==> src/rtl/result_ram_arbiter.sv <==
// Round-robin, burst-granular arbiter sharing the Result RAM read port among N_REQ requesters.
// Reads are only issued while a completed product is present and no write is in progress.
module result_ram_arbiter #(
    parameter int unsigned ADDR_WIDTH   = 7,
    parameter int unsigned RESULT_WIDTH = 24,
    parameter int unsigned N_REQ        = 4,
    parameter int unsigned RAM_LATENCY  = 1
) (
    input  logic                            clock,
    input  logic                            reset,
    input  logic                            end_operation,
    input  logic                            write,
    input  logic [N_REQ-1:0]                req,
    input  logic [N_REQ*ADDR_WIDTH-1:0]     req_addr,
    input  logic [N_REQ*(ADDR_WIDTH+1)-1:0] req_len,
    output logic [N_REQ-1:0]                gnt,
    output logic [N_REQ-1:0]                rsp_valid,
    output logic [RESULT_WIDTH-1:0]         rsp_data,
    output logic [N_REQ-1:0]                done,
    output logic                            aborted,
    output logic                            ram_rd_en,
    output logic [ADDR_WIDTH-1:0]           ram_addr,
    input  logic [RESULT_WIDTH-1:0]         ram_rdata
);

    localparam int unsigned PTR_W = (N_REQ > 1) ? $clog2(N_REQ) : 1;
    localparam int unsigned LEN_W = ADDR_WIDTH + 1;
    localparam logic [RAM_LATENCY-1:0] LAST_STAGE = RAM_LATENCY'(1) << (RAM_LATENCY - 1);

    typedef enum logic [1:0] {IDLE, ISSUE, DRAIN, DONE} state_t;

    state_t                 state;
    logic [PTR_W-1:0]       ptr;
    logic [N_REQ-1:0]       owner;
    logic [LEN_W-1:0]       remaining;
    logic                   abort_flag;
    logic [RAM_LATENCY-1:0] pipe;

    logic                   gate_ok;
    logic                   any_req;
    logic [PTR_W-1:0]       win;
    logic [N_REQ-1:0]       win_oh;
    logic [ADDR_WIDTH-1:0]  sel_addr;
    logic [LEN_W-1:0]       sel_len;
    logic                   early_pending;
    int unsigned            idx;

    assign gate_ok       = end_operation & ~write;
    // The read strobe reacts to the gate in the same cycle so an abort never issues one more read.
    assign ram_rd_en     = (state == ISSUE) && gate_ok;
    assign early_pending = |(pipe & ~LAST_STAGE);
    assign win_oh        = N_REQ'(1) << win;
    assign sel_addr      = req_addr[win*ADDR_WIDTH +: ADDR_WIDTH];
    assign sel_len       = req_len[win*LEN_W +: LEN_W];

    // First requesting index after the last winner, wrapping modulo N_REQ.
    always_comb begin
        any_req = 1'b0;
        win     = ptr;
        idx     = 0;
        for (int unsigned i = 1; i <= N_REQ; i++) begin
            idx = (32'(ptr) + i) % N_REQ;
            if (!any_req && req[idx]) begin
                any_req = 1'b1;
                win     = PTR_W'(idx);
            end
        end
    end

    always_ff @(posedge clock or posedge reset) begin
        if (reset) begin
            state      <= IDLE;
            ptr        <= PTR_W'(N_REQ - 1);
            owner      <= '0;
            remaining  <= '0;
            abort_flag <= 1'b0;
            pipe       <= '0;
            gnt        <= '0;
            done       <= '0;
            aborted    <= 1'b0;
            rsp_valid  <= '0;
            rsp_data   <= '0;
            ram_addr   <= '0;
        end else begin
            gnt     <= '0;
            done    <= '0;
            aborted <= 1'b0;

            // Read-return pipeline: the last stage marks the cycle ram_rdata is valid.
            pipe[0] <= ram_rd_en;
            for (int i = 1; i < RAM_LATENCY; i++) begin
                pipe[i] <= pipe[i-1];
            end
            if (pipe[RAM_LATENCY-1]) begin
                rsp_valid <= owner;
                rsp_data  <= ram_rdata;
            end else begin
                rsp_valid <= '0;
            end

            case (state)
                IDLE: begin
                    if (gate_ok && any_req) begin
                        ptr       <= win;
                        owner     <= win_oh;
                        gnt       <= win_oh;
                        remaining <= sel_len;
                        if (sel_len != '0) begin
                            ram_addr <= sel_addr;
                            state    <= ISSUE;
                        end else begin
                            state    <= DONE;
                        end
                    end
                end
                ISSUE: begin
                    if (!gate_ok) begin
                        abort_flag <= 1'b1;
                        state      <= DRAIN;
                    end else if (remaining == LEN_W'(1)) begin
                        state <= DRAIN;
                    end else begin
                        remaining <= remaining - LEN_W'(1);
                        ram_addr  <= ram_addr + ADDR_WIDTH'(1);
                    end
                end
                // Leave once only the final capture stage can still hold a read.
                DRAIN: begin
                    if (!early_pending) begin
                        state <= DONE;
                    end
                end
                DONE: begin
                    done       <= owner;
                    aborted    <= abort_flag;
                    abort_flag <= 1'b0;
                    state      <= IDLE;
                end
                default: state <= IDLE;
            endcase
        end
    end

endmodule

==> config.mk <==
export PLATFORM = asap7
export DESIGN_NAME = result_ram_arbiter
export DESIGN_NICKNAME = d
export VERILOG_FILES = /design/src/rtl/result_ram_arbiter.sv
export SDC_FILE = /design/constraint.sdc
export NUM_CORES = 1
export LEC_CHECK = 0
export BUFFER_PORTS_ARGS = -buffer_cell BUFx2_ASAP7_75t_R
export CORE_AREA = 1 1 12.9 10.2
export CORNER = WC
export DETAILED_ROUTE_END_ITERATION = 7
export DIE_AREA = 0 0 13.9 11.2
export PLACE_DENSITY = 0.8
export SLEW_MARGIN = 5
export SYNTH_ARGS = -nofsm -noshare
export SYNTH_HDL_FRONTEND = slang
export SYNTH_SLANG_ARGS = --single-unit
==> constraint.sdc <==
# times in ps, capacitances in fF
create_clock -name clock -period 770 [get_ports clock]
set_input_delay 38.5 -clock clock [delete_from_list [all_inputs] [get_ports clock]]
set_output_delay 38.5 -clock clock [all_outputs]
set_load 10 [all_outputs]
==> results of run 1 <==
metal layers:
| metal | wire length (um) | part of all wire |
|---|---|---|
| M2 | 473 | 0.39 |
| M5 | 36 | 0.030 |
| M6 | 0 | 0 |
| M4 | 188 | 0.16 |
| M7 | 0 | 0 |
| M3 | 507 | 0.42 |
worst max path at each step:
stage | slack [ps] | depth (start not counted) | to
6_report | 68 | 8 | ram_addr[2]$_DFFE_PP0P_
5_1_grt | 45 | 8 | ram_addr[2]$_DFFE_PP0P_
4_1_cts | 73 | 8 | ram_addr[2]$_DFFE_PP0P_
3_5_place_dp | 78 | 8 | ram_addr[2]$_DFFE_PP0P_
3_3_place_gp | 101 | 8 | ram_addr[2]$_DFFE_PP0P_
2_1_floorplan | 182 | 10 | ram_addr[2]$_DFFE_PP0P_
cell families after synthesis:
kind of cell / after synthesis / synth area share
buffers and inverters: 90 / 0.08896
AO/OA/AOI/OAI: 130 / 0.2830
XOR/XNOR: 5 / 0.01456
flip-flops: 62 / 0.4268
AND/OR/NAND/NOR: 113 / 0.1859
other: 1 / 0.0007943
area by class of cell:
cell class              count  share of cell area
clock inverters             3            0.003644
well taps                  66             0.02672
clock buffers              13             0.02368
multi-input cells         248              0.3696
inverters                  65             0.03988
tie cells                  62             0.03765
repair buffers            170              0.1725
flip-flops and latches     62              0.3263
power by group:
part | internal [W] | switching [W] | leakage, nW
clock network | 0.0000341 | 0.0000274 | 35.1
logic | 0.000129 | 0.000188 | 488
registers | 0.000116 | 0.0000266 | 147
cells in the final DEF, fill, tap and decap left out, types with 3 or more instances in the layout:
master,count
TIEHIx1,62
BUFx4,9
AO21x1,34
BUFx2,168
NAND2x1,37
NOR2x1,10
AOI21x1,9
INVx1,64
AND3x1,32
OR3x1,7
XNOR2x2,4
AO221x1,7
AND2x2,19
AO32x1,5
OA211x2,11
AO22x1,4
OA21x2,36
BUFx10,3
AO211x2,12
OAI21x1,5
DFFASRHQNx1,62
stage by stage:
step                hold WS [ps]  total power (W)  worst slack, ps
finish                     6.033        0.0005215            68.40
global route               1.143        0.0005385            45.07
CTS                        2.852        0.0005212            73.20
detailed placement         78.67        0.0004587            78.09
global placement           78.43        0.0004543            101.1
floorplan                  53.35        0.0004143            181.9
worst max-delay path: stages (launching register included):
cell,delay (ps)
DFFASRHQNx1,127
NAND2x1,38
OA21x2,85
NAND2x2,86
AO211x2,51
AO22x1,41
OR5x1,123
OA211x2,90
AOI21x1,21
flip-flops by register name (all words and copies together), names as in the netlist, 2 cells and up:
register and cells:
done 4, gnt 4, rsp_data 24, state 2, remaining 8, owner 4
ptr 2, rsp_valid 4, ram_addr 7
==> impl_metrics.csv, run 1 <==
group,metric,value,unit
cts,post-cts-setup-buffer-count,0,
cells_and_area,fin_nets,710,
global_route,m4_usage,0.04248,
placement,io_buffers,136,
power,power.density,7241,nW/um2
cells_and_area,multi_input_area,26.62,um2
die,die_h,11.20,um
cells_and_area,n_antenna_cell,0,
timing,final_max_slew_viol_count,0,
cells_and_area,areaGrowthSynthToFinish,30.79,%
die,core_area,105.4,um2
worst_setup_path,crit_type,"flip-flop to flip-flop",
timing,fmax,1425,MHz
detailed_routing,wl,1.206,mm
detailed_routing,first_pass_iters,2,
timing,period_share,0.9112,
timing,hold_viol,0,
synth,yosysMostFrequentCell,"INVx1",
global_route,m3_usage,0.1674,
detailed_routing,drc,0,
worst_setup_path,reg2reg_from,"ptr[1]$_DFFE_PP1P_",
cells_and_area,finish.utilization,0.6835,
global_route,gr-usage-m2,0.2376,
global_route,grt_pass1_vias,4218,
placement,place.gp.congestion,0.5720,
cts,clk_latency,89,ps
worst_setup_path,end_kind,"flip-flop",
min_path,holdCritStartpoint,"ram_rdata[14]",
synth,synth.avg_cell_area,0.1373,um2
synth,synth_top_area_frac,0.4268,
placement,dp_cells,646,
cts,cts_resized,0,
min_path,whs_path_depth,3,
cells_and_area,fin_cells,689,
power,peakVddDrop,1.730,mV
cts,clkTransAtPathRegs,33,ps
cts,htreeDepth,3,
worst_setup_path,crit_fanout,25,
min_path,holdCritPathClass,"input pin to flip-flop",
min_path,holdPathEnd,"rsp_data[14]$_DFFE_PP0P_",
die,initial_core_util,0.5226,
synth,synth_cells,401,
cells_and_area,num-fill-cells,508,
timing,slew_headroom,0.2160,
cells_and_area,finalInstanceArea,72.03,um2
detailed_routing,vias_per_cell,6.517,
run_status,outcome,"completed",
synth,yosys.area.top_type,"DFFASRHQNx1",
global_route,grt_pass1_wl,1.953,mm
global_route,overflow,0,
die,ioPinCount,137,
timing,fin_crit,701.6,ps
cts,hold_buffers,27,
cts,cts_buffers,9,
synth,syn_area,55.07,um2
worst_setup_path,crit_required,829,ps
cts,root_buffer,"BUFx4",
worst_setup_path,startpoint,"ptr[1]$_DFFE_PP1P_",
cts,cts_tree,"built",
global_route,grt.busiest_layer,"M2",
worst_setup_path,start_kind,"flip-flop",
placement,dp_hpwl,935.8,um
detailed_routing,avgRoutedWirePerCell,1.750,um
synth,synthFlopType,"DFFASRHQNx1",
timing,finalSetupTns,0,ps
detailed_routing,antenna_left,0,
synth,yosys_warnings,1,
detailed_routing,drt-initial-drc-count,113,
timing,setup_viol,0,
synth,ys_ff_latch,62,
cts,clock-sinks,62,
power,p_leak,670.1,nW
synth,synth.yosys.seq_area_share,0.4268,
die,die_x,13.90,um
worst_setup_path,reg2regPathDepth,8,
synth,synth.area.top_cells,"DFFASRHQNx1, OA21x2, NAND2x1",
die,dieArea,155.7,um2
die,rows,33,
synth,synth-async-reset-ratio,1.000,
worst_setup_path,reg2reg_slack,68,ps
global_route,grt_util_all_layers,0.09611,
synth,synth_common_cells,"INVx1, DFFASRHQNx1, NAND2x1, OA21x2, AO21x1",
worst_setup_path,r2r-end,"ram_addr[2]$_DFFE_PP0P_",
worst_setup_path,cp.arrival,760,ps
timing,rsz0062_at_grt,"no",
detailed_routing,num_vias,4490,
run,cap_violations,0,
cells_and_area,regArea,23.50,um2
timing,worstMarginPinSlew,250.9,ps
synth,synth_cell_types,35,
placement,dpl_cell_area,68.09,um2
cts,clock_path_buffers,2,
cells_and_area,drive_gt1_frac,0.4446,
global_route,grt_max_degree,53,
timing,finalClockSkew,6.287,ps
Note: power is estimated with default switching activity, not from simulation.
==> inputs of run 2 (changes only) <==
Settings changed: BUFFER_PORTS_ARGS -buffer_cell BUFx2_ASAP7_75t_R to -buffer_cell BUFx4_ASAP7_75t_R.
==> impl_metrics.csv, run 2 (synthesis results as in run 1) <==
group,metric,value,unit
cells_and_area,drive_gt1_frac,0.4446,
worst_setup_path,cp_slowest_cell,"DFFASRHQNx1",
power,power.density,7031,nW/um2
detailed_routing,antenna_left,0,
worst_setup_path,crit_required,828,ps
timing,fmax,1449,MHz
timing,fin_crit,690.0,ps
run,cap_violations,0,
timing,slew_headroom,0.2220,
worst_setup_path,cp.arrival,748,ps
timing,finalSetupTns,0,ps
detailed_routing,first_pass_iters,4,
global_route,overflow,0,
die,die_h,11.20,um
global_route,grt_util_all_layers,0.1013,
timing,setup_viol,0,
detailed_routing,dr_wl_m4,170,um
cells_and_area,regArea,23.50,um2
detailed_routing,dr_wl_m3,537,um
worst_setup_path,crit_fanout,25,
power,p_leak,773.9,nW
placement,dpl_cell_area,72.05,um2
detailed_routing,num_vias,4523,
cells_and_area,layout_common_cells,"BUFx4, INVx1, DFFASRHQNx1, TIEHIx1, NAND2x1",
cells_and_area,biggestRegsByFlops,"rsp_data x24, remaining x8, ram_addr x7",
die,die_x,13.90,um
timing,worstMarginPinSlew,248.9,ps
cells_and_area,finalInstanceArea,75.74,um2
detailed_routing,vias_per_cell,6.565,
power,power_frac_seq,0.268,
die,ioPinCount,137,
die,core_area,105.4,um2
power,p_sw,0.0002426,W
cells_and_area,fin_nets,710,
cts,clock-sinks,62,
cells_and_area,top_register,"rsp_data",
cells_and_area,multi_input_area,26.62,um2
cells_and_area,largest_register_ff_count,24,
global_route,grt_max_degree,53,
timing,final_max_slew_viol_count,0,
timing,hold_viol,0,
min_path,holdCritPathClass,"input pin to asynchronous set/reset pin",
worst_setup_path,worst-path-buf-inv,0,
cts,clock_path_buffers,2,
placement,io_buffers,136,
placement,dp_hpwl,973.5,um
cts,clk_latency,89,ps
worst_setup_path,cpPeakStageDelay,125,ps
power,internal-power,0.0002892,W
worst_setup_path,crit_type,"flip-flop to flip-flop",
placement,place.gp.congestion,0.5788,
global_route,grt_pass1_wl,2.042,mm
cts,root_buffer,"BUFx4",
worst_setup_path,worstPathCellList,"NAND2x1 > OA21x2 > NAND2x2 > AO211x2 > AO22x1 > OR5x1 > OA211x2 > AOI21x1",
global_route,grt_pass1_vias,4217,
cts,cts_resized,0,
worst_setup_path,start_kind,"flip-flop",
power,pwr-share-clk,0.103,
cells_and_area,areaGrowthSynthToFinish,37.54,%
cts,clkTransAtPathRegs,33,ps
cts,htreeDepth,3,
cts,cts_tree,"built",
power,peakVddDrop,1.786,mV
timing,period_share,0.8961,
detailed_routing,wl,1.246,mm
detailed_routing,drc,0,
cells_and_area,num-fill-cells,525,
cells_and_area,n_antenna_cell,0,
detailed_routing,wl_m2,501,um
worst_setup_path,end_kind,"flip-flop",
cells_and_area,final_common_cell,"BUFx4",
timing,rsz0062_at_grt,"no",
die,rows,33,
run_status,outcome,"completed",
die,initial_core_util,0.5226,
cts,cts_buffers,9,
cells_and_area,finish.utilization,0.7188,
power,pwr-share-comb,0.629,
power,sw_frac_of_total,0.4555,
worst_setup_path,critPathTopFamily,"compound AO/OA/AOI/OAI gates",
detailed_routing,drt-initial-drc-count,134,
detailed_routing,avgRoutedWirePerCell,1.808,um
die,dieArea,155.7,um2
timing,finalClockSkew,5.943,ps
run 2: cell count changes in the layout (fill, tap and decap cells not counted):
cell    delta
BUFx4    +136
BUFx10     -2
INVx4      +1
BUFx2    -135
run 2: layout make-up:
class	count	area share
tie cells	62	0.03580
well taps	66	0.02541
repair buffers	170	0.2164
clock inverters	4	0.004620
flip-flops and latches	62	0.3103
multi-input cells	248	0.3515
inverters	65	0.03792
clock buffers	12	0.01809
run 2: power groups by stage:
stage / clock (W) / combinational [W] / sequential, W
finish: 0.0000549 / 0.000335 / 0.000143
global route: 0.0000582 / 0.000347 / 0.000145
CTS: 0.0000553 / 0.000335 / 0.000142
detailed placement: 0 / 0.000332 / 0.000144
global placement: 0 / 0.000329 / 0.000143
floorplan: 0 / 0.000275 / 0.000140
run 2: worst paths after layout:
kind | depth (start not counted) | to | start | slack [ps]
setup reg to reg | 8 | ram_addr[2]$_DFFE_PP0P_ | ptr[1]$_DFFE_PP1P_ | 80
max in group asynchronous | 4 | rsp_data[8]$_DFFE_PP0P_ | reset | 567
hold / removal | 3 | rsp_data[2]$_DFFE_PP0P_ | reset | 10
min in group clock | 3 | rsp_data[14]$_DFFE_PP0P_ | ram_rdata[14] | 16
setup / recovery | 8 | ram_addr[2]$_DFFE_PP0P_ | ptr[1]$_DFFE_PP1P_ | 80
hold reg to reg | 1 | rsp_valid[3]$_DFF_PP0_ | owner[3]$_DFFE_PP0P_ | 80
run 2: tightest hold or removal path: stages:
cell and delay [ps]:
BUFx2 23, BUFx4 38, INVx3 53
run 2: per-stage QoR:
stage	instances	power, W	setup WS (ps)	hold slack, ps
3_3_place_gp	646	0.0004718	103.5	79.30
2_1_floorplan	462	0.0004143	181.9	53.35
6_report	689	0.0005326	80.03	10.29
4_1_cts	689	0.0005324	80.95	11.17
3_5_place_dp	646	0.0004764	85.37	81.25
5_1_grt	689	0.0005500	55.82	9.986
run 2: routing by layer:
metal	GRT usage	up-vias	part of all wire
M7	0	-	0
M2	0.2545	2366	0.40
M3	0.1775	384	0.43
M4	0.03943	49	0.14
M5	0.02899	0	0.030
M1	-	1724	-
M6	0	0	0
run 2: repair_timing:
| action | in CTS | in global routing |
|---|---|---|
| endpoints found under the setup margin | 0 | 0 |
| hold endpoints to repair | 51 | 0 |
| hold buffers | 27 | 0 |
| setup buffers | 0 | 0 |
==> inputs of run 3 (changes only) <==
Settings changed: CORE_AREA 1 1 12.9 10.2 to 1 1 15.6 12.2, DIE_AREA 0 0 13.9 11.2 to 0 0 16.6 13.2, PLACE_DENSITY 0.8 to 0.65.
==> impl_metrics.csv, run 3 (synthesis results as in run 1) <==
group,metric,value,unit
cells_and_area,final_common_cell,"BUFx4",
run,cap_violations,0,
worst_setup_path,cpPeakStageDelay,127,ps
min_path,holdCritPathClass,"input pin to asynchronous set/reset pin",
cells_and_area,finish.utilization,0.4735,
cells_and_area,drive_gt1_frac,0.4446,
power,pwr-share-clk,0.101,
worst_setup_path,startpoint,"ptr[1]$_DFFE_PP1P_",
worst_setup_path,end_kind,"flip-flop",
timing,setup_viol,0,
global_route,m3_usage,0.1295,
detailed_routing,drt-initial-drc-count,120,
die,dieArea,219.1,um2
die,rows,41,
cells_and_area,multi_input_area,26.62,um2
detailed_routing,avgRoutedWirePerCell,1.912,um
timing,period_share,0.9128,
cells_and_area,largest_register_ff_count,24,
detailed_routing,num_vias,4500,
global_route,grt_max_degree,43,
run_status,outcome,"completed",
cts,clock-sinks,62,
detailed_routing,first_pass_iters,2,
worst_setup_path,worst-path-buf-inv,0,
timing,hold_viol,0,
worst_setup_path,critPathTopFamily,"compound AO/OA/AOI/OAI gates",
worst_setup_path,crit_fanout,25,
power,total_power,0.0005310,W
worst_setup_path,cp.depth,8,
worst_setup_path,reg2reg_from,"ptr[1]$_DFFE_PP1P_",
detailed_routing,vias_per_cell,6.383,
die,core_area,160.8,um2
global_route,grt_util_all_layers,0.07599,
timing,final_max_slew_viol_count,0,
worst_setup_path,reg2regPathDepth,8,
cts,htreeDepth,3,
cts,clock_path_buffers,2,
worst_setup_path,cp_slowest_cell,"DFFASRHQNx1",
worst_setup_path,start_kind,"flip-flop",
die,die_x,16.60,um
timing,worstMarginPinSlew,256.2,ps
power,p_sw,0.0002448,W
power,sw_frac_of_total,0.4611,
cts,root_buffer,"BUFx4",
worst_setup_path,crit_type,"flip-flop to flip-flop",
placement,io_buffers,136,
worst_setup_path,reg2reg_slack,67,ps
cts,clk_latency,91,ps
timing,fin_crit,702.9,ps
global_route,grt_pass1_wl,2.164,mm
detailed_routing,wl,1.348,mm
die,die_h,13.20,um
placement,place.gp.congestion,0.5796,
timing,rsz0062_at_grt,"no",
power,power_frac_seq,0.269,
die,ioPinCount,137,
cells_and_area,fin_nets,710,
global_route,m4_usage,0.04000,
timing,fmax,1423,MHz
detailed_routing,antenna_left,0,
placement,dp_hpwl,1.061,mm
cells_and_area,areaGrowthSynthToFinish,38.26,%
detailed_routing,drc,0,
power,pwr-share-comb,0.631,
global_route,grt_pass1_vias,4244,
timing,finalClockSkew,5.359,ps
cts,cts_tree,"built",
cells_and_area,biggestRegsByFlops,"rsp_data x24, remaining x8, ram_addr x7",
cells_and_area,top_register,"rsp_data",
worst_setup_path,r2r-end,"ram_addr[2]$_DFFE_PP0P_",
power,power.density,6975,nW/um2
cells_and_area,num-fill-cells,822,
cts,clkTransAtPathRegs,34,ps
worst_setup_path,endpoint,"ram_addr[2]$_DFFE_PP0P_",
power,internal-power,0.0002854,W
cells_and_area,n_antenna_cell,0,
worst_setup_path,cp.arrival,764,ps
cts,cts_buffers,9,
power,peakVddDrop,2.676,mV
cells_and_area,regArea,23.50,um2
global_route,gr-usage-m2,0.1896,
timing,slew_headroom,0.1995,
timing,finalSetupTns,0,ps
global_route,overflow,0,
worst_setup_path,crit_required,832,ps
power,p_leak,772.2,nW
global_route,grt.busiest_layer,"M2",
die,initial_core_util,0.3425,
worst_setup_path,worstPathCellList,"NAND2x1 > OA21x2 > NAND2x2 > AO211x2 > AO22x1 > OR5x1 > OA211x2 > AOI21x1",
cells_and_area,layout_common_cells,"BUFx4, INVx1, DFFASRHQNx1, TIEHIx1, NAND2x1",
==> run 3: per-layer routing <==
metal | vias up | routed length [um]
M3 | 328 | 558
M6 | 0 | 0
M7 | - | 0
M1 | 1724 | -
M5 | 0 | 34
M4 | 48 | 173
M2 | 2400 | 582
==> run 3: worst min-delay path, stage by stage <==
cell,delay (ps)
BUFx2,23
BUFx4,38
INVx3,52
==> run 3: timing repair <==
action                                 in CTS  in global routing
hold buffers                               27                  0
resized for setup                           0                  0
setup buffers                               0                  0
endpoints found under the hold margin      50                  0
==> run 3: how the worst min path moves through the flow <==
stage | to | slack, ps | cells past startpoint
2_1_floorplan | rsp_data[21]$_DFFE_PP0P_ | 53 | 1
3_3_place_gp | rsp_valid[3]$_DFF_PP0_ | 80 | 1
3_5_place_dp | rsp_valid[3]$_DFF_PP0_ | 81 | 1
4_1_cts | rsp_data[19]$_DFFE_PP0P_ | 8 | 3
5_1_grt | rsp_data[19]$_DFFE_PP0P_ | 4 | 3
6_report | rsp_data[19]$_DFFE_PP0P_ | 9 | 3
==> run 3: cell type report <==
type / count / area share
Sequential cell: 62 / 0.3087
Clock buffer: 10 / 0.01436
Multi-Input combinational cell: 248 / 0.3497
Timing Repair Buffer: 170 / 0.2152
Tie cell: 62 / 0.03562
Clock inverter: 6 / 0.007277
Tap cell: 82 / 0.03141
Inverter: 65 / 0.03772
==> run 3: power by group through the flow <==
stage	registers [W]	logic, W	clock network (W)
6_report	0.000143	0.000335	0.0000536
5_1_grt	0.000145	0.000348	0.0000577
4_1_cts	0.000143	0.000336	0.0000548
3_5_place_dp	0.000145	0.000333	0
3_3_place_gp	0.000144	0.000330	0
2_1_floorplan	0.000140	0.000275	0
==> run 3: through the flow <==
step           cells  setup WS (ps)  area [um2]  hold WS [ps]
2_1_floorplan    462          181.9       57.74         53.35
3_3_place_gp     662          95.20       72.52         80.35
3_5_place_dp     662          75.05       72.52         80.98
4_1_cts          705          71.46       76.14         8.346
5_1_grt          705          44.69       76.14         4.403
6_report         705          67.15       76.14         8.984
